This design was run with a modified .lib file in place of the original IHP SG13G2 PDK's. Gate delays, capacitances and power were changed (see the excerpt below), so these are not the results of the original IHP SG13G2. The PDK's .lef, .gds and wire RC files are unchanged.

### src/rtl/chiselwatt_clk_pkg.sv
// Shared types and width helpers for the PLL-following clock-control block.
package chiselwatt_clk_pkg;

  typedef enum logic [1:0] {
    WAIT_LOCK = 2'd0,
    STABLE    = 2'd1,
    RELEASE   = 2'd2,
    RUN       = 2'd3
  } state_e;

  // Counter width for a count range of x values, never narrower than one bit
  function automatic int unsigned clog2_min1(input int unsigned x);
    return (x <= 32'd1) ? 32'd1 : 32'($clog2(x));
  endfunction

endpackage

### src/rtl/chiselwatt_clk_ctrl_if.sv
// Lock/divide inputs and reset/enable outputs of the clock-control block.
interface chiselwatt_clk_ctrl_if #(
  parameter int unsigned NUM_CH = 3,
  parameter int unsigned DIV_W  = 8
);
  logic                      lock;
  logic [NUM_CH*DIV_W-1:0]   div;
  logic [NUM_CH-1:0]         rst_out_n;
  logic [NUM_CH-1:0]         ce;
  logic                      ready;

  // master: the clock controller; slave: PLL wrapper and reset/enable consumers
  modport master (input lock, div, output rst_out_n, ce, ready);
  modport slave  (output lock, div, input rst_out_n, ce, ready);
endinterface

### src/rtl/chiselwatt_ce_div.sv
// Per-channel clock-enable divider: one-cycle strobe every d_act+1 cycles while enabled.
module chiselwatt_ce_div #(
  parameter int unsigned DIV_W = 8
) (
  input  logic             clock,
  input  logic             reset_n,
  input  logic             en,
  input  logic [DIV_W-1:0] d,
  output logic             ce
);

  logic [DIV_W-1:0] cnt_q;
  logic [DIV_W-1:0] d_act_q;

  // Divide value is only taken while idle or at wrap so a period is never cut short
  always_ff @(posedge clock or negedge reset_n) begin
    if (!reset_n) begin
      cnt_q   <= '0;
      d_act_q <= '0;
      ce      <= 1'b0;
    end else if (!en) begin
      cnt_q   <= '0;
      d_act_q <= d;
      ce      <= 1'b0;
    end else if (cnt_q == d_act_q) begin
      cnt_q   <= '0;
      d_act_q <= d;
      ce      <= 1'b1;
    end else begin
      cnt_q   <= cnt_q + DIV_W'(1);
      ce      <= 1'b0;
    end
  end

endmodule

### src/rtl/chiselwatt_clk_ctrl.sv
// PLL lock qualification, staggered per-channel reset release and clock-enable strobes.
module chiselwatt_clk_ctrl
  import chiselwatt_clk_pkg::*;
#(
  parameter int unsigned NUM_CH      = 3,
  parameter int unsigned DIV_W       = 8,
  parameter int unsigned LOCK_CYCLES = 16,
  parameter int unsigned STAGGER     = 4
) (
  input  logic                 clock,
  input  logic                 reset_n,
  chiselwatt_clk_ctrl_if.master io
);

  localparam int unsigned STAB_W = clog2_min1(LOCK_CYCLES);
  localparam int unsigned STAG_W = clog2_min1(STAGGER);
  localparam int unsigned IDX_W  = clog2_min1(NUM_CH);

  logic [1:0]        sync_q;
  logic              lock_s;
  state_e            state_q, state_d;
  logic [STAB_W-1:0] stab_q, stab_d;
  logic [STAG_W-1:0] stag_q, stag_d;
  logic [IDX_W-1:0]  idx_q, idx_d, idx_inc;
  logic [NUM_CH-1:0] rst_q, rst_d;
  logic              ready_q, ready_d;
  logic [NUM_CH-1:0] div_en;
  logic [NUM_CH-1:0] ce_w;

  // Two-flop synchroniser for the asynchronous PLL lock
  always_ff @(posedge clock or negedge reset_n) begin
    if (!reset_n) sync_q <= '0;
    else          sync_q <= {sync_q[0], io.lock};
  end
  assign lock_s = sync_q[1];

  // State, counters and registered reset/ready outputs
  always_ff @(posedge clock or negedge reset_n) begin
    if (!reset_n) begin
      state_q <= WAIT_LOCK;
      stab_q  <= '0;
      stag_q  <= '0;
      idx_q   <= '0;
      rst_q   <= '0;
      ready_q <= 1'b0;
    end else begin
      state_q <= state_d;
      stab_q  <= stab_d;
      stag_q  <= stag_d;
      idx_q   <= idx_d;
      rst_q   <= rst_d;
      ready_q <= ready_d;
    end
  end

  assign idx_inc = idx_q + IDX_W'(1);

  // Next state; a drop of lock_s wins over every other transition
  always_comb begin
    state_d = state_q;
    stab_d  = stab_q;
    stag_d  = stag_q;
    idx_d   = idx_q;
    case (state_q)
      WAIT_LOCK: begin
        if (lock_s) state_d = STABLE;
      end
      STABLE: begin
        if (!lock_s) begin
          state_d = WAIT_LOCK;
        end else if (stab_q == STAB_W'(LOCK_CYCLES - 1)) begin
          state_d = (NUM_CH == 1) ? RUN : RELEASE;
          idx_d   = '0;
          stag_d  = '0;
        end else begin
          stab_d = stab_q + STAB_W'(1);
        end
      end
      RELEASE: begin
        if (!lock_s) begin
          state_d = WAIT_LOCK;
        end else if (stag_q == STAG_W'(STAGGER - 1)) begin
          stag_d = '0;
          idx_d  = idx_inc;
          if (idx_inc == IDX_W'(NUM_CH - 1)) state_d = RUN;
        end else begin
          stag_d = stag_q + STAG_W'(1);
        end
      end
      RUN: begin
        if (!lock_s) state_d = WAIT_LOCK;
      end
      default: state_d = WAIT_LOCK;
    endcase
    if (state_d == WAIT_LOCK || state_d == STABLE && state_q == WAIT_LOCK) begin
      stab_d = '0;
      stag_d = '0;
      idx_d  = '0;
    end
  end

  // Output values for the coming edge, derived from the next state
  always_comb begin
    rst_d   = rst_q;
    ready_d = 1'b0;
    case (state_d)
      RELEASE: begin
        for (int unsigned k = 0; k < NUM_CH; k++) begin
          if (idx_d == IDX_W'(k)) rst_d[k] = 1'b1;
        end
      end
      RUN: begin
        rst_d   = '1;
        ready_d = 1'b1;
      end
      default: rst_d = '0;
    endcase
  end

  // Divider runs only while the channel is out of reset now and on the next edge,
  // so strobes stop on the same edge that a lock loss clears the resets
  assign div_en = rst_q & rst_d;

  for (genvar k = 0; k < NUM_CH; k++) begin : g_ch
    chiselwatt_ce_div #(.DIV_W(DIV_W)) u_div (
      .clock   (clock),
      .reset_n (reset_n),
      .en      (div_en[k]),
      .d       (io.div[k*DIV_W +: DIV_W]),
      .ce      (ce_w[k])
    );
  end

  assign io.rst_out_n = rst_q;
  assign io.ready     = ready_q;
  assign io.ce        = ce_w;

endmodule

### src/flat_wrapper.sv
// flat-port wrapper written by rule: the top's interface ports become plain ports
module chiselwatt_clk_ctrl_flat import chiselwatt_clk_pkg::*;
#(
  parameter int unsigned NUM_CH      = 3,
  parameter int unsigned DIV_W       = 8,
  parameter int unsigned LOCK_CYCLES = 16,
  parameter int unsigned STAGGER     = 4
)
  (clock, reset_n, io_lock, io_div, io_rst_out_n, io_ce, io_ready);
  chiselwatt_clk_ctrl_if #(.NUM_CH(NUM_CH), .DIV_W(DIV_W)) io_i ();
  input  logic clock;
  input  logic reset_n;
  input wire logic [$bits(io_i.lock)-1:0] io_lock;
  input wire logic [$bits(io_i.div)-1:0] io_div;
  output wire logic [$bits(io_i.rst_out_n)-1:0] io_rst_out_n;
  output wire logic [$bits(io_i.ce)-1:0] io_ce;
  output wire logic [$bits(io_i.ready)-1:0] io_ready;
  assign io_i.lock = io_lock;
  assign io_i.div = io_div;
  assign io_rst_out_n = io_i.rst_out_n;
  assign io_ce = io_i.ce;
  assign io_ready = io_i.ready;
  chiselwatt_clk_ctrl #(.NUM_CH(NUM_CH), .DIV_W(DIV_W), .LOCK_CYCLES(LOCK_CYCLES), .STAGGER(STAGGER)) u_core (.clock(clock), .reset_n(reset_n), .io(io_i));
endmodule
### config.mk
export PLATFORM = ihp-sg13g2
export DESIGN_NAME = chiselwatt_clk_ctrl_flat
export DESIGN_NICKNAME = d
export VERILOG_FILES = /design/src/rtl/chiselwatt_clk_pkg.sv /design/src/rtl/chiselwatt_clk_ctrl_if.sv /design/src/rtl/chiselwatt_ce_div.sv /design/src/rtl/chiselwatt_clk_ctrl.sv /design/src/flat_wrapper.sv
export SDC_FILE = /design/constraint.sdc
export NUM_CORES = 1
export LEC_CHECK = 0
export BUFFER_PORTS_ARGS = -buffer_cell sg13g2_buf_2
export CORE_ASPECT_RATIO = 1.1
export CORE_UTILIZATION = 45
export CTS_CLUSTER_DIAMETER = 50
export CTS_CLUSTER_SIZE = 8
export DETAILED_ROUTE_END_ITERATION = 8
export LIB_FILES = /design/modified/sg13g2_stdcell_typ_1p20V_25C.lib
export PLACE_DENSITY = 0.65
export SKIP_CTS_REPAIR_TIMING = 1
export SLEW_MARGIN = 20
export SYNTH_ARGS = -nofsm -noshare
export SYNTH_HDL_FRONTEND = slang
export SYNTH_HIERARCHICAL = 1
export SYNTH_SLANG_ARGS = --single-unit
### constraint.sdc
create_clock -name clock -period 2.3 [get_ports clock]
set_clock_uncertainty 0.2 [all_clocks]
set_input_delay 0.23 -clock clock [delete_from_list [all_inputs] [get_ports clock]]
set_output_delay 0.23 -clock clock [all_outputs]
set_load 0.01 [all_outputs]
### ihp-sg13g2_excerpts/config.mk
# Some lines of ihp-sg13g2/config.mk
# A value set with ?= is a default, which the design's own settings replace.
export DONT_USE_CELLS += \
sg13g2_lgcp_1 \
sg13g2_sighold \
sg13g2_slgcp_1 \
sg13g2_dfrbp_2
export IO_PLACER_V ?= Metal2
export IO_PLACER_H ?= Metal3
export MIN_ROUTING_LAYER    ?= Metal2
export MAX_ROUTING_LAYER    ?= Metal5
### ihp-sg13g2_excerpts/tech.lef
# Some lines of ihp-sg13g2/lef/sg13g2_tech.lef
LAYER Metal2
  TYPE ROUTING ;
  DIRECTION VERTICAL ;
  PITCH 0.48 ;
  WIDTH 0.20 ;
END Metal2
LAYER Metal3
  TYPE ROUTING ;
  DIRECTION HORIZONTAL ;
  PITCH 0.42 ;
  WIDTH 0.20 ;
END Metal3
LAYER Metal4
  TYPE ROUTING ;
  DIRECTION VERTICAL ;
  PITCH 0.48 ;
  WIDTH 0.20 ;
END Metal4
LAYER Metal5
  TYPE ROUTING ;
  DIRECTION HORIZONTAL ;
  PITCH 0.42 ;
  WIDTH 0.20 ;
END Metal5
# Some lines of ihp-sg13g2/lef/sg13g2_stdcell.lef
SITE CoreSite
  CLASS CORE ;
  SIZE 0.48 BY 3.78 ;
END CoreSite
### ihp-sg13g2_excerpts/setRC.tcl
# Some lines of ihp-sg13g2/setRC.tcl
# Resistance in kohm and capacitance in pF, per um of wire. Final timing uses extracted values instead.
set_layer_rc -layer Metal2 -resistance 2.53519E-03 -capacitance 1.69121E-04
set_layer_rc -layer Metal3 -resistance 1.54329E-03 -capacitance 1.82832E-04
set_layer_rc -layer Metal4 -resistance 6.31424E-04 -capacitance 1.66454E-04
set_layer_rc -layer Metal5 -resistance 6.84051E-04 -capacitance 8.57431E-05
set_wire_rc -signal -resistance 2.07259E-03 -capacitance 1.73072E-04
set_wire_rc -clock -resistance 2.48603E-03 -capacitance 1.44812E-04
### ihp-sg13g2_excerpts/modified/cells.lib
/* modified .lib (not the original values) */
/* Excerpt of the modified library that the flow read. It holds, for a selection of cell families,
   the type with the most instances after synthesis (run 1). Some cells of the worst setup path
   after layout (run 1) are included. Some of that path's arcs have their delay table, with only the
   index points near the path's slews and loads. Of an arc's conditions, only those that set its
   delay on the path are kept. The other tables are samples, cut to their first index points. Other
   cells, attributes and tables are omitted. */
/* /design/modified/sg13g2_stdcell_typ_1p20V_25C.lib (modified) */
library (sg13g2_stdcell_typ_1p20V_25C) {
  delay_model : table_lookup;
  capacitive_load_unit (1,pf);
  leakage_power_unit : "1pW";
  time_unit : "1ns";
  voltage_unit : "1V";
  nom_voltage : 1.2;
  power_lut_template (POWER_7x7ds1) {
    variable_1 : input_transition_time;
    variable_2 : total_output_net_capacitance;
  }
  lu_table_template (TIMING_DELAY_7x7ds1) {
    variable_1 : input_net_transition;
    variable_2 : total_output_net_capacitance;
  }
  power_lut_template (passive_POWER_7x1ds1) {
    variable_1 : input_transition_time;
  }
  cell (sg13g2_a21oi_1) {
    area : 9.072;
    cell_leakage_power : 227.809;
    pin (Y) {
      direction : "output";
      function : "!((A1*A2)+B1)";
      timing () {
        related_pin : "A1";
        timing_sense : negative_unate;
        timing_type : combinational;
        cell_rise (TIMING_DELAY_7x7ds1) {
          index_1 ("0.0186, 0.0966");
          index_2 ("0.001, 0.0234, 0.039");
          values ( \
            "0.0483175, 0.184064, 0.276798", \
            "0.0748272, 0.217497, 0.310668" \
          );
        }
      }
    }
    pin (A1) {
      direction : "input";
      capacitance : 0.0030742;
    }
    pin (A2) {
      direction : "input";
      capacitance : 0.00311048;
    }
    pin (B1) {
      direction : "input";
      capacitance : 0.00293586;
    }
  }
  cell (sg13g2_and4_1) {
    area : 14.5152;
    cell_leakage_power : 252.169;
    pin (X) {
      direction : "output";
      function : "(A*B*C*D)";
      timing () {
        related_pin : "A";
        timing_sense : positive_unate;
        timing_type : combinational;
        cell_rise (TIMING_DELAY_7x7ds1) {
          index_1 ("0.0186, 0.0966, 0.174");
          index_2 ("0.001, 0.0234");
          values ( \
            "0.0933021, 0.161253", \
            "0.117965, 0.186479", \
            "0.138108, 0.207374" \
          );
        }
      }
    }
    pin (A) {
      direction : "input";
      capacitance : 0.00225128;
    }
    pin (B) {
      direction : "input";
      capacitance : 0.002371;
    }
    pin (C) {
      direction : "input";
      capacitance : 0.00236663;
    }
    pin (D) {
      direction : "input";
      capacitance : 0.00237419;
    }
  }
  cell (sg13g2_buf_1) {
    area : 7.2576;
    pin (X) {
      direction : "output";
      function : "A";
      timing () {
        related_pin : "A";
        timing_sense : positive_unate;
        timing_type : combinational;
        cell_rise (TIMING_DELAY_7x7ds1) {
          index_1 ("0.0966, 0.174, 0.3294, 0.6408");
          index_2 ("0.001, 0.0234, 0.039, 0.0648, 0.108");
          values ( \
            "0.0721876, 0.129828, 0.167801, 0.23028, 0.334971", \
            "0.0902956, 0.148578, 0.186478, 0.249063, 0.353613", \
            "0.11563, 0.176352, 0.214182, 0.276483, 0.380911", \
            "0.149689, 0.216637, 0.254142, 0.316364, 0.420404" \
          );
        }
      }
    }
    pin (A) {
      direction : "input";
      capacitance : 0.00237656;
    }
  }
  cell (sg13g2_buf_16) {
    area : 45.36;
    cell_leakage_power : 1801.01;
    pin (X) {
      direction : "output";
      function : "A";
    }
    pin (A) {
      direction : "input";
      capacitance : 0.0179024;
    }
  }
  cell (sg13g2_dfrbpq_1) {
    area : 48.9888;
    cell_leakage_power : 607.514;
    pin (Q) {
      direction : "output";
      function : "IQ";
      timing () {
        related_pin : "CLK";
        timing_sense : non_unate;
        timing_type : rising_edge;
        cell_rise (TIMING_DELAY_7x7ds1) {
          index_1 ("0.0186, 0.0966");
          index_2 ("0.001, 0.0234, 0.039, 0.0648");
          values ( \
            "0.221963, 0.31461, 0.376118, 0.478174", \
            "0.275314, 0.368777, 0.43045, 0.531997" \
          );
        }
      }
    }
    pin (CLK) {
      direction : "input";
      capacitance : 0.00296356;
      internal_power () {
        rise_power (passive_POWER_7x1ds1) {
          index_1 ("0.0186, 0.0966");
          values ( \
            "0.0164597, 0.0158841" \
          );
        }
      }
    }
    pin (D) {
      direction : "input";
      capacitance : 0.00151899;
    }
    pin (RESET_B) {
      direction : "input";
      capacitance : 0.00544273;
    }
    ff (IQ,IQN) {
      clear : "RESET_B'";
      clocked_on : "CLK";
      next_state : "D";
    }
  }
  cell (sg13g2_inv_1) {
    area : 5.4432;
    cell_leakage_power : 119.076;
    pin (Y) {
      direction : "output";
      function : "!(A)";
      timing () {
        related_pin : "A";
        timing_sense : negative_unate;
        timing_type : combinational;
        cell_rise (TIMING_DELAY_7x7ds1) {
          index_1 ("0.0186, 0.0966");
          index_2 ("0.001, 0.0234, 0.039");
          values ( \
            "0.0255002, 0.105272, 0.15889", \
            "0.0493934, 0.15795, 0.213704" \
          );
        }
      }
    }
    pin (A) {
      direction : "input";
      capacitance : 0.00329757;
    }
  }
  cell (sg13g2_mux2_2) {
    area : 19.9584;
    cell_leakage_power : 513.425;
    pin (X) {
      direction : "output";
      function : "(!S*A0)+(S*A1)";
      timing () {
        related_pin : "A0";
        timing_sense : positive_unate;
        timing_type : combinational;
        cell_rise (TIMING_DELAY_7x7ds1) {
          index_1 ("0.0186, 0.0966, 0.174");
          index_2 ("0.001, 0.0468");
          values ( \
            "0.0738093, 0.137565", \
            "0.104705, 0.168827", \
            "0.12715, 0.192619" \
          );
        }
      }
      internal_power () {
        related_pin : "S";
        rise_power (POWER_7x7ds1) {
          index_1 ("0.0186, 0.0966, 0.174");
          index_2 ("0.001, 0.0468, 0.078");
          values ( \
            "0.0147573, 0.0156438, 0.0157423", \
            "0.0147198, 0.0155436, 0.0156206", \
            "0.0147873, 0.0153595, 0.0154847" \
          );
        }
      }
    }
    pin (A0) {
      direction : "input";
      capacitance : 0.00363142;
    }
    pin (A1) {
      direction : "input";
      capacitance : 0.0037666;
    }
    pin (S) {
      direction : "input";
      capacitance : 0.00660526;
    }
  }
  cell (sg13g2_nand4_1) {
    area : 10.8864;
    cell_leakage_power : 165.745;
    pin (Y) {
      direction : "output";
      function : "!(A*B*C*D)";
      timing () {
        related_pin : "C";
        timing_sense : negative_unate;
        timing_type : combinational;
        cell_fall (TIMING_DELAY_7x7ds1) {
          index_1 ("0.0186, 0.0966");
          index_2 ("0.001, 0.0234, 0.039");
          values ( \
            "0.0871087, 0.282825, 0.417583", \
            "0.115324, 0.315812, 0.451029" \
          );
        }
      }
    }
    pin (A) {
      direction : "input";
      capacitance : 0.00321555;
    }
    pin (B) {
      direction : "input";
      capacitance : 0.00337158;
    }
    pin (C) {
      direction : "input";
      capacitance : 0.00339256;
    }
    pin (D) {
      direction : "input";
      capacitance : 0.00335926;
    }
  }
  cell (sg13g2_nor2_1) {
    area : 7.2576;
    cell_leakage_power : 168.335;
    pin (Y) {
      direction : "output";
      function : "!(A+B)";
      timing () {
        related_pin : "A";
        timing_sense : negative_unate;
        timing_type : combinational;
        cell_fall (TIMING_DELAY_7x7ds1) {
          index_1 ("0.0186, 0.0966");
          index_2 ("0.001, 0.0234, 0.039");
          values ( \
            "0.0236382, 0.0720599, 0.104582", \
            "0.0483505, 0.115852, 0.150799" \
          );
        }
      }
    }
    pin (A) {
      direction : "input";
      capacitance : 0.0035576;
    }
    pin (B) {
      direction : "input";
      capacitance : 0.0034153;
    }
  }
  cell (sg13g2_o21ai_1) {
    area : 9.072;
    cell_leakage_power : 119.042;
    pin (Y) {
      direction : "output";
      function : "!((A1+A2)*B1)";
      timing () {
        related_pin : "A1";
        timing_sense : negative_unate;
        timing_type : combinational;
        cell_rise (TIMING_DELAY_7x7ds1) {
          index_1 ("0.0966, 0.174, 0.3294");
          index_2 ("0.039, 0.0648, 0.108");
          values ( \
            "0.345488, 0.513908, 0.795603", \
            "0.372209, 0.540828, 0.822519", \
            "0.424736, 0.595237, 0.877452" \
          );
        }
      }
    }
    pin (A1) {
      direction : "input";
      capacitance : 0.00320297;
    }
    pin (A2) {
      direction : "input";
      capacitance : 0.00317357;
    }
    pin (B1) {
      direction : "input";
      capacitance : 0.00304915;
    }
  }
  cell (sg13g2_or3_1) {
    area : 12.7008;
    cell_leakage_power : 186.542;
    pin (X) {
      direction : "output";
      function : "(A+B+C)";
      timing () {
        related_pin : "A";
        timing_sense : positive_unate;
        timing_type : combinational;
        cell_rise (TIMING_DELAY_7x7ds1) {
          index_1 ("0.0186, 0.0966");
          index_2 ("0.001, 0.0234");
          values ( \
            "0.0690753, 0.141451", \
            "0.112823, 0.18562" \
          );
        }
      }
    }
    pin (A) {
      direction : "input";
      capacitance : 0.00342438;
    }
    pin (B) {
      direction : "input";
      capacitance : 0.00333647;
    }
    pin (C) {
      direction : "input";
      capacitance : 0.00317207;
    }
  }
  cell (sg13g2_xnor2_1) {
    area : 14.5152;
    cell_leakage_power : 194.767;
    pin (Y) {
      direction : "output";
      function : "!(A^B)";
      timing () {
        related_pin : "A";
        timing_sense : positive_unate;
        timing_type : combinational;
        when : "B";
        cell_rise (TIMING_DELAY_7x7ds1) {
          index_1 ("0.0966, 0.174, 0.3294");
          index_2 ("0.001, 0.0234");
          values ( \
            "0.0924799, 0.153857", \
            "0.111343, 0.173709", \
            "0.138608, 0.202944" \
          );
        }
      }
      internal_power () {
        related_pin : "B";
        rise_power (POWER_7x7ds1) {
          index_1 ("0.0186, 0.0966, 0.174");
          index_2 ("0.001, 0.0234, 0.039");
          values ( \
            "0.0144775, 0.0144173, 0.0140889", \
            "0.0138638, 0.0141507, 0.014081", \
            "0.013874, 0.0141761, 0.014076" \
          );
        }
      }
    }
    pin (A) {
      direction : "input";
      capacitance : 0.00624019;
    }
    pin (B) {
      direction : "input";
      capacitance : 0.00564802;
    }
  }
}
The following results are with the modified .lib, not the original.
=== Cells and area after synthesis (run 1), for the excerpt's cell types ===
{| class="wikitable"
|+ Instances and area
! library cell !! number !! area (um^2)
|-
| dfrbpq_1 || 67 || 3282.2
|-
| nor2_1 || 36 || 261.3
|-
| xnor2_1 || 30 || 435.5
|-
| mux2_2 || 19 || 379.2
|-
| o21ai_1 || 13 || 117.9
|-
| nand4_1 || 11 || 119.8
|-
| a21oi_1 || 9 || 81.6
|-
| inv_1 || 9 || 49.0
|-
| and4_1 || 4 || 58.1
|-
| buf_16 || 3 || 136.1
|-
| or3_1 || 1 || 12.7
|-
| buf_1 || 1 || 7.3
|-
| types not in the excerpt (15) || 68 || 821.8
|-
| total || 271 || 5762.4
|}

=== Cell delays on the worst setup path of the routed design (run 1) ===
With extracted wires. A load is pins plus wire; the timer also models wire resistance, so a delay can differ from the table's value at that load.

* Path type: flip-flop to flip-flop
* Clock arrival at the launching flip-flop: 0.2863 ns

{| class="wikitable"
|+ Arcs
! library cell !! arc !! edge in and out !! wire delay to the input (ns) !! input slew (ns) !! fanout !! load (pF) !! arc delay (ns) !! arrival at the output (ns)
|-
| dfrbpq_1 || CLK->Q || rise->rise || 0.0000 || 0.0269 || 6 || 0.0335 || 0.3598 || 0.6462
|-
| xnor2_1 || A->Y || rise->rise || 0.0003 || 0.2002 || 1 || 0.0059 || 0.1297 || 0.7762
|-
| nand4_1 || C->Y || rise->fall || 0.0001 || 0.0835 || 2 || 0.0083 || 0.1754 || 0.9517
|-
| o21ai_1 || A1->Y || fall->rise || 0.0000 || 0.1399 || 7 || 0.0425 || 0.3829 || 1.3346
|-
| buf_1 || A->X || rise->rise || 0.0007 || 0.4164 || 6 || 0.0444 || 0.2378 || 1.5730
|-
| buf_1 || A->X || rise->rise || 0.0010 || 0.1626 || 5 || 0.0206 || 0.1384 || 1.7124
|-
| nor2_1 || A->Y || rise->fall || 0.0000 || 0.0805 || 1 || 0.0041 || 0.0520 || 1.7644
|}

* Data arrival time: 1.7645 ns
* Data required time: 2.2237 ns
* Setup slack: 0.4592 ns

The following results are with the modified .lib, not the original.
==> metrics.txt, run 1 <==
status=finished, violations left; violated checks=max-fanout violations; Worst R2R End=u_core/g_ch[1].u_div/cnt_q[7]; WL/cell=22.9 um; clk slew on worst S/H paths=0.03 ns; routed wl Metal4=204 um; CTS buffer count=17; Die Y-Extent=154 um; Synth area leaders=dfrbpq_1, xnor2_1, mux2_2; top-area cell type share of the netlist area=0.570; post-route clock period utilization=0.800; mapped cell area=5760 um^2; WL final=8510 um; fillers=665; Max VDD drop=7070 uV; Well-Tap Cells=0; worst path required time=2.22 ns; CTS Root Cell=buf_4; Max Freq=543 MHz; r2r setup slk=0.46 ns; CP Capture Type=flop; Crit Path Class=reg2reg; Pwr Density=494 nW/um^2; Worst Setup Start Kind=flop; CTS Sinks=67; CTS H-tree depth=4; worst-path fanout max=7; Slew Viols, Final=0; largest net degree at the start of global routing=17; All-Layer GR Usage=0.0559; commonest non-fill, non-tap cell in the layout=dfrbpq_1; vias=2184; Design Power=3.39 mW; Final Hold Viols=0; Row Count=31; r2r startpoint=u_core/g_ch[1].u_div/cnt_q[0]; Hold Crit Start=u_core/sync_q[0]; Hold Crit Depth=0; RSZ-0062 raised after global routing=no; worst slack at placement=0.467 ns; Top Ports=34; sequential share of the synthesized area=0.570; yosys warns=7; first-pass GRT wire length=13700 um; initial antenna violation count=0; hold endpoint=u_core/sync_q[1]; Mapped Cells=271; worst-margin pin slew=0.416 ns; RePlAce Congestion=0.473; Metal2 wire length=4880 um; min cycle time layout=1.84 ns; Antenna diodes=0; syn_area_per_cell=21.3 um^2; share of cells above drive strength 1=0.196; Post-DP HPWL=6220 um; commonest non-fill, non-tap cells in the layout=dfrbpq_1, buf_2, nor2_1; IO Port Bufs=33; vias in the first global route=2215; PnR worst setup slack=0.459 ns; leakage power total=507 nW; max-fanout violation count=1; vias per cell=5.87; TritonCTS clock tree=done; First DRT Iteration DRCs=114; # nets final=388; Max Cap Violations=0; register area=3280 um^2; relative slew slack=0.834; drt pass-1 iters=4; WL Metal3=3430 um; syn_nets=298; die area=22000 um^2; Hold Slack=0.0848 ns; Die X=143 um; antenna viol nets, final=0; Bufs on Longest Clock Path=2; R2R depth=6; flops & latches, synth=67; Area Overhead vs Synth=19.2%; starting density of the core=0.457; area of the multi-input gates=2200 um^2; Core Area=12600 um^2; Yosys cell types=27; worst skew pair latency=0.29 ns; total grt overflow=0; Worst Hold Class=reg2reg; dominant cell type by area after synthesis=dfrbpq_1; # DRC=0; Crit path arrival time=1.76 ns; setup violators final=0; total negative slack=0 ns
## synthesized netlist by cell type
cell       n
nor3_1     6
a21oi_1    9
inv_1      9
o21ai_1   13
nand2b_1   4
or2_1      1
xor2_1    15
nand4_1   11
buf_8      3
inv_2      1
nand2_1    8
or3_1      1
buf_4      1
nor2_1    36
and4_1     4
nand3_1   10
and3_1     1
xnor2_1   30
and2_1     4
dfrbpq_1  67
buf_16     3
a22oi_1    3
mux2_2    19
buf_1      1
mux2_1     7
nand3b_1   2
a221oi_1   2
## where the power goes
part           total [mW]  switching [mW]  internal, mW
sequential           2.38          0.0125          2.36
clock               0.908           0.341         0.567
combinational       0.109          0.0382        0.0708
total                3.39           0.391          3.00
## registers in the layout, summed over array words and instances (netlist names)
signal,flops
u_core/stag_q,2
u_core/idx_q,2
u_core/g_ch.u_div/d_act_q,24
u_core/stab_q,4
u_core/state_q,2
u_core/g_ch.u_div/cnt_q,24
u_core/g_ch.u_div/ce,3
u_core/sync_q,2
u_core/io.rst_out_n,3
u_core/io.ready,1
## through the flow
stage	utilization	instances	instance area, um^2
3_5_place_dp	0.475	316	5980
2_1_floorplan	-	271	5760
5_1_grt	0.545	372	6870
3_3_place_gp	0.475	316	5980
4_1_cts	0.512	346	6450
6_report	0.545	372	6870
## cell families (layout without fill, tap and decap cells)
group / count (synthesis) / count (layout) / share of synthesized area
flops: 67 / 67 / 0.570
compound gates: 27 / 27 / 0.0453
xor+xnor: 45 / 45 / 0.113
simple gates: 88 / 88 / 0.134
buf+inv: 18 / 119 / 0.0494
mux: 26 / 26 / 0.0878
## worst max-delay path by stage
stage	start	end	slack [ns]	cells past startpoint
6_report	u_core/g_ch[1].u_div/cnt_q[0]	u_core/g_ch[1].u_div/cnt_q[7]	0.46	6
4_1_cts	u_core/g_ch[1].u_div/cnt_q[0]	u_core/g_ch[1].u_div/cnt_q[7]	0.44	6
5_1_grt	u_core/g_ch[1].u_div/cnt_q[0]	u_core/g_ch[1].u_div/cnt_q[7]	0.29	6
3_5_place_dp	u_core/g_ch[1].u_div/cnt_q[0]	u_core/g_ch[1].u_div/cnt_q[7]	0.47	6
2_1_floorplan	u_core/stab_q[1]	u_core/g_ch[0].u_div/d_act_q[5]	0.91	8
3_3_place_gp	u_core/g_ch[1].u_div/cnt_q[0]	u_core/g_ch[1].u_div/cnt_q[2]	0.54	6
## worst max-delay path, cell delays in order (launching register included)
cell and delay [ns]:
dfrbpq_1 0.36, xnor2_1 0.13, nand4_1 0.18, o21ai_1 0.38, buf_1 0.24, buf_1 0.14
nor2_1 0.05
## layout make-up
type	instances	area share
Inverter	10	0.00819
Clock inverter	13	0.0103
Multi-Input combinational cell	186	0.320
Sequential cell	67	0.478
Timing Repair Buffer	79	0.127
Clock buffer	17	0.0570
## routing by layer
layer,part of all wire,global-route usage,vias to the layer above
Metal2,0.57,0.147,973
Metal5,0,0,-
Metal1,-,-,1179
Metal3,0.40,0.0829,32
Metal4,0.024,0,0
No activity file was read; power rests on OpenSTA's default activity.
==> run 2: changes to the inputs <==
==> constraint.sdc (replaced) <==
create_clock -name clock -period 1.7 [get_ports clock]
set_clock_uncertainty 0.2 [all_clocks]
set_input_delay 0.17 -clock clock [delete_from_list [all_inputs] [get_ports clock]]
set_output_delay 0.17 -clock clock [all_outputs]
set_load 0.01 [all_outputs]
The following results are with the modified .lib, not the original.
==> run 2 against run 1 <==
Maximum frequency is 18% higher; critical path depth down 1; total power increased by 36%; sequential cell count unchanged; wire length up 5.1%; combinational power up 41%; clock power up 38%; register-to-register slack worse by 0.33 ns; the run still ends with max-fanout violations unresolved; design area rose by 2.1%.
==> metrics.txt, run 2 (synthesis gave the netlist of run 1 again) <==
status=finished, violations left (unchanged); first-pass GRT wire length=13800 um (was 13700 um); vias per cell=5.82 (was 5.87); All-Layer GR Usage=0.0567 (was 0.0559); Regs by FF count=u_core/g_ch.u_div/cnt_q (24), u_core/g_ch.u_div/d_act_q (24), u_core/stab_q (4) (unchanged); CTS Root Cell=buf_4 (unchanged); post-route clock period utilization=0.921 (was 0.800); CTS H-tree depth=4 (unchanged); NetSw=0.555 mW (was 0.391 mW); Final Hold Viols=0 (unchanged); worst-margin pin slew=0.216 ns (was 0.416 ns); worst slack at placement=0.149 ns (was 0.467 ns); antenna viol nets, final=0 (unchanged); Worst Hold Class=reg2reg (unchanged); Row Count=31 (unchanged); Slew Viols, Final=0 (unchanged); vias in the first global route=2303 (was 2215); setup violators final=0 (unchanged); Top Ports=34 (unchanged); total grt overflow=0 (unchanged); largest net degree at the start of global routing=17 (unchanged); commonest non-fill, non-tap cell in the layout=dfrbpq_1 (unchanged); Worst Setup Start Kind=flop (unchanged); Area Overhead vs Synth=21.7% (was 19.2%); WL final=8940 um (was 8510 um); Finished Cell Area=7010 um^2 (was 6870 um^2); CP Capture Type=flop (unchanged); CTS Sinks=67 (unchanged); TritonCTS clock tree=done (unchanged); Int Power=4.06 mW (was 3.00 mW); fillers=663 (was 665); Die Y-Extent=154 um (unchanged); Core Area=12600 um^2 (unchanged); max-fanout violation count=1 (unchanged); RSZ-0062 raised after global routing=no (unchanged); Max Cap Violations=0 (unchanged); IO Port Bufs=33 (unchanged); RePlAce Congestion=0.473 (about the same); leakage power total=498 nW (was 507 nW); Antenna diodes=0 (unchanged); Gate power share=0.033 (was 0.032); First DRT Iteration DRCs=94 (was 114); commonest non-fill, non-tap cells in the layout=dfrbpq_1, buf_2, nor2_1 (unchanged); worst-path fanout max=7 (unchanged); placed cell areas=6130 um^2 (was 5980 um^2); worst skew pair latency=0.29 ns (about the same); Well-Tap Cells=0 (unchanged); clk slew on worst S/H paths=0.03 ns (about the same); starting density of the core=0.457 (unchanged); # DRC=0 (unchanged); worst path required time=1.62 ns (was 2.22 ns); sw frac=0.120 (was 0.115); WL/cell=23.0 um (was 22.9 um); Post-DP HPWL=6520 um (was 6220 um); Bufs on Longest Clock Path=2 (unchanged); Design Power=4.62 mW (was 3.39 mW); Max Freq=639 MHz (was 543 MHz); Crit path arrival time=1.49 ns (was 1.76 ns); relative slew slack=0.914 (was 0.834); Clk pwr share=0.271 (was 0.268); PnR worst setup slack=0.134 ns (was 0.459 ns); CTS buffer count=17 (unchanged); Crit Path Class=reg2reg (unchanged); share of cells above drive strength 1=0.193 (was 0.196); Max VDD drop=6130 uV (was 7070 uV); Seq pwr share=0.696 (was 0.700); drt pass-1 iters=4 (unchanged); die area=22000 um^2 (unchanged); violated checks=max-fanout violations (unchanged); min cycle time layout=1.57 ns (was 1.84 ns); # nets final=405 (was 388); Pwr Density=658 nW/um^2 (was 494 nW/um^2); Die X=143 um (unchanged); total negative slack=0 ns (unchanged); vias=2264 (was 2184); initial antenna violation count=0 (unchanged)
run 2: cell count changes in the layout (fill, tap and decap cells not counted):
cell   change
buf_2      +1
buf_1     +15
buf_8      +1
run 2: layout make-up:
class / instances / area [um^2] / area share
Timing Repair Buffer: 96 / 1020 / 0.145
Inverter: 10 / 56.2 / 0.00802
Clock buffer: 17 / 392 / 0.0559
Multi-Input combinational cell: 186 / 2200 / 0.313
Sequential cell: 67 / 3280 / 0.468
Clock inverter: 13 / 70.8 / 0.0101
run 2: worst max-delay path: stages (launching register included):
cell      delay (ns)
dfrbpq_1        0.34
xnor2_1         0.12
nand4_1         0.20
o21ai_1         0.16
buf_1           0.20
mux2_2          0.18
run 2: path summary, 6_finish.rpt:
path	cells past startpoint	start	endpoint	slack, ns
min in group asynchronous	2	reset_n	u_core/g_ch[2].u_div/d_act_q[2]	0.28
worst max-delay path	5	u_core/g_ch[0].u_div/cnt_q[4]	u_core/g_ch[0].u_div/d_act_q[3]	0.13
worst min-delay path	0	u_core/sync_q[0]	u_core/sync_q[1]	0.08
worst max register to register	5	u_core/g_ch[0].u_div/cnt_q[4]	u_core/g_ch[0].u_div/d_act_q[3]	0.13
max in group asynchronous	4	reset_n	u_core/g_ch[0].u_div/cnt_q[5]	0.57
worst min register to register	0	u_core/sync_q[0]	u_core/sync_q[1]	0.08
run 2: metal layers:
metal   track usage  wire [um]  vias to the layer above  part of all wire
Metal4            0         89                        0             0.010
Metal1            -          -                     1205                 -
Metal3       0.0904       3810                       24              0.43
Metal5            0          0                        -                 0
Metal2        0.141       5050                     1035              0.56
run 2: power by group through the flow:
stage	clock network (mW)	logic [mW]	registers, mW
after floorplan	0	0.0558	3.24
after global placement	0	0.113	3.24
after detailed placement	0	0.115	3.24
after CTS	1.27	0.116	3.21
after global routing	1.34	0.165	3.21
final	1.25	0.154	3.21
run 2: stage by stage:
| stage | util | std cells | hold WS (ns) |
|---|---|---|---|
| 6_report | 0.557 | 389 | 0.0800 |
| 5_1_grt | 0.557 | 389 | 0.0776 |
| 4_1_cts | 0.523 | 363 | -0.236 |
| 3_5_place_dp | 0.486 | 333 | 0.0700 |
| 3_3_place_gp | 0.486 | 333 | 0.0687 |
| 2_1_floorplan | - | 271 | 0.0158 |
==> run 3: changes to the inputs <==
--- a/config.mk
+++ b/config.mk
@@ -12,7 +12,7 @@
 export CTS_CLUSTER_SIZE = 8
 export DETAILED_ROUTE_END_ITERATION = 8
 export LIB_FILES = /design/modified/sg13g2_stdcell_typ_1p20V_25C.lib
-export PLACE_DENSITY = 0.65
+export PLACE_DENSITY = 0.68
 export SKIP_CTS_REPAIR_TIMING = 1
 export SLEW_MARGIN = 20
 export SYNTH_ARGS = -nofsm -noshare
==> constraint.sdc (replaced) <==
create_clock -name clock -period 1.4 [get_ports clock]
set_clock_uncertainty 0.2 [all_clocks]
set_input_delay 0.14 -clock clock [delete_from_list [all_inputs] [get_ports clock]]
set_output_delay 0.14 -clock clock [all_outputs]
set_load 0.01 [all_outputs]
The following results are with the modified .lib, not the original.
==> run 3 against run 2 <==
The flow still finishes with violations (max-fanout violations); setup slack worse by 0.12 ns; non-clock buffer count up 60; maximum frequency up 13%; total power up 22%; combinational power up 29%; clock power up 19%; global-route usage about the same; first-iteration DRC count up 1.1%; critical path type unchanged; highest routed layer is now Metal5.
==> metrics.txt, run 3 (synthesis gave the netlist of run 1 again) <==
# nets final=465 (was 405); Well-Tap Cells=0 (unchanged); antenna viol nets, final=0 (unchanged); Final Util=0.608 (was 0.557); first-pass GRT wire length=13900 um (was 13800 um); Worst Hold Class=in2reg (was reg2reg); commonest non-fill, non-tap cells in the layout=buf_1, buf_2, dfrbpq_1 (was dfrbpq_1, buf_2, nor2_1); Final Hold Viols=0 (unchanged); drt pass-1 iters=4 (unchanged); RePlAce Congestion=0.490 (was 0.473); vias per cell=5.33 (was 5.82); worst-path fanout max=7 (unchanged); Post-DP HPWL=6470 um (was 6520 um); violated checks=max-fanout violations (unchanged); RSZ-0062 raised after global routing=yes (was no); starting density of the core=0.457 (unchanged); WL/cell=20.7 um (was 23.0 um); crit-path leading delay family=simple AND/OR/NAND/NOR gates (was flip-flops); All-Layer GR Usage=0.0563 (was 0.0567); min cycle time layout=1.39 ns (was 1.57 ns); CTS Root Cell=buf_4 (unchanged); Area Overhead vs Synth=33.0% (was 21.7%); placed cell count=378 (was 333); Pwr Density=732 nW/um^2 (was 658 nW/um^2); Slowest cell on crit path=dfrbpq_1 (unchanged); Worst Setup Start Kind=flop (unchanged); Slew Viols, Final=0 (unchanged); die area=22000 um^2 (unchanged); worst path required time=1.32 ns (was 1.62 ns); Regs by FF count=u_core/g_ch.u_div/cnt_q (24), u_core/g_ch.u_div/d_act_q (24), u_core/stab_q (4) (unchanged); CP Capture Type=flop (unchanged); commonest non-fill, non-tap cell in the layout=buf_1 (was dfrbpq_1); GR Layer Usage Metal3=0.0880 (was 0.0904); TritonCTS clock tree=done (unchanged); post-route clock period utilization=0.992 (was 0.921); Max Freq=720 MHz (was 639 MHz); largest net degree at the start of global routing=17 (unchanged); initial antenna violation count=0 (unchanged); Die Y-Extent=154 um (unchanged); First DRT Iteration DRCs=95 (was 94); CTS Sinks=67 (unchanged); Finished Cell Area=7660 um^2 (was 7010 um^2); share of cells above drive strength 1=0.298 (was 0.193); setup violators final=0 (unchanged); Die X=143 um (unchanged); grt Metal4 use=0 (unchanged); GR Metal2 Demand/Resource=0.143 (was 0.141); WL final=9300 um (was 8940 um); Max VDD drop=10300 uV (was 6130 uV); vias in the first global route=2373 (was 2303); status=finished, violations left (unchanged); placed cell areas=6500 um^2 (was 6130 um^2); Antenna diodes=0 (unchanged); Max Cap Violations=0 (unchanged); clk slew on worst S/H paths=0.03 ns (about the same); Finished Layout Cells=449 (was 389); vias=2394 (was 2264); CTS buffer count=17 (unchanged); leakage power total=464 nW (was 498 nW); total grt overflow=0 (unchanged); worst skew pair latency=0.29 ns (about the same); CTS H-tree depth=4 (unchanged); Bufs on Longest Clock Path=2 (unchanged); busiest grt layer=Metal2 (unchanged); # DRC=0 (unchanged); Row Count=31 (unchanged); max-fanout violation count=1 (unchanged); relative slew slack=0.917 (was 0.914); Critical path buffers and inverters=2 (was 1); Max stage delay on crit path=0.26 ns (was 0.34 ns); worst-margin pin slew=0.208 ns (was 0.216 ns); Crit path arrival time=1.31 ns (was 1.49 ns); Hold Slack=0.0742 ns (was 0.0800 ns); Core Area=12600 um^2 (unchanged); IO Port Bufs=33 (unchanged); Crit Path Class=reg2reg (unchanged); Top Ports=34 (unchanged); CP cell instances=and4_1 > a21oi_2 > nor2_2 > and2_1 > o21ai_1 > buf_2 > buf_8 > mux2_2 (was xnor2_1 > nand4_1 > o21ai_1 > buf_1 > mux2_2)
==> run 3: layout make-up <==
| type | count | area [um^2] |
|---|---|---|
| clock inverter | 13 | 70.8 |
| clock buffer | 17 | 392 |
| sequential | 67 | 3330 |
| inverter | 10 | 56.2 |
| timing repair buffer | 156 | 1560 |
| multi-input combinational | 186 | 2260 |
| fill | 617 | 4940 |
==> run 3: worst paths after layout <==
kind	startpoint	end	slack [ns]	depth (start not counted)
worst max-delay path	u_core/stab_q[1]	u_core/g_ch[2].u_div/d_act_q[3]	0.01	8
worst min-delay path	io_lock	u_core/sync_q[0]	0.07	2
worst max register to register	u_core/stab_q[1]	u_core/g_ch[2].u_div/d_act_q[3]	0.01	8
worst min register to register	u_core/sync_q[0]	u_core/sync_q[1]	0.08	0
max in group asynchronous	reset_n	u_core/idx_q[0]	0.37	4
min in group asynchronous	reset_n	u_core/stab_q[2]	0.24	2
==> run 3: power by group <==
part	switching, mW	internal, mW
Combinational	0.0703	0.128
Clock	0.563	0.931
Sequential	0.0187	3.90
Total	0.652	4.96
==> run 3: through the flow <==
step,setup WS [ns],TNS [ns],power [mW]
after floorplan,0.00751,0,4.00
after global placement,-0.0337,-0.183,4.08
after detailed placement,-0.0166,-0.118,4.08
after CTS,-0.0221,-0.329,5.57
after global routing,-0.0516,-0.975,5.74
final,0.0105,0,5.61
==> run 3: layer usage <==
layer	wire, um	share of wire	up-vias
Metal3	3580	0.39	42
Metal4	146	0.016	4
Metal5	11	0.0012	-
Metal2	5560	0.60	1020
Metal1	-	-	1328
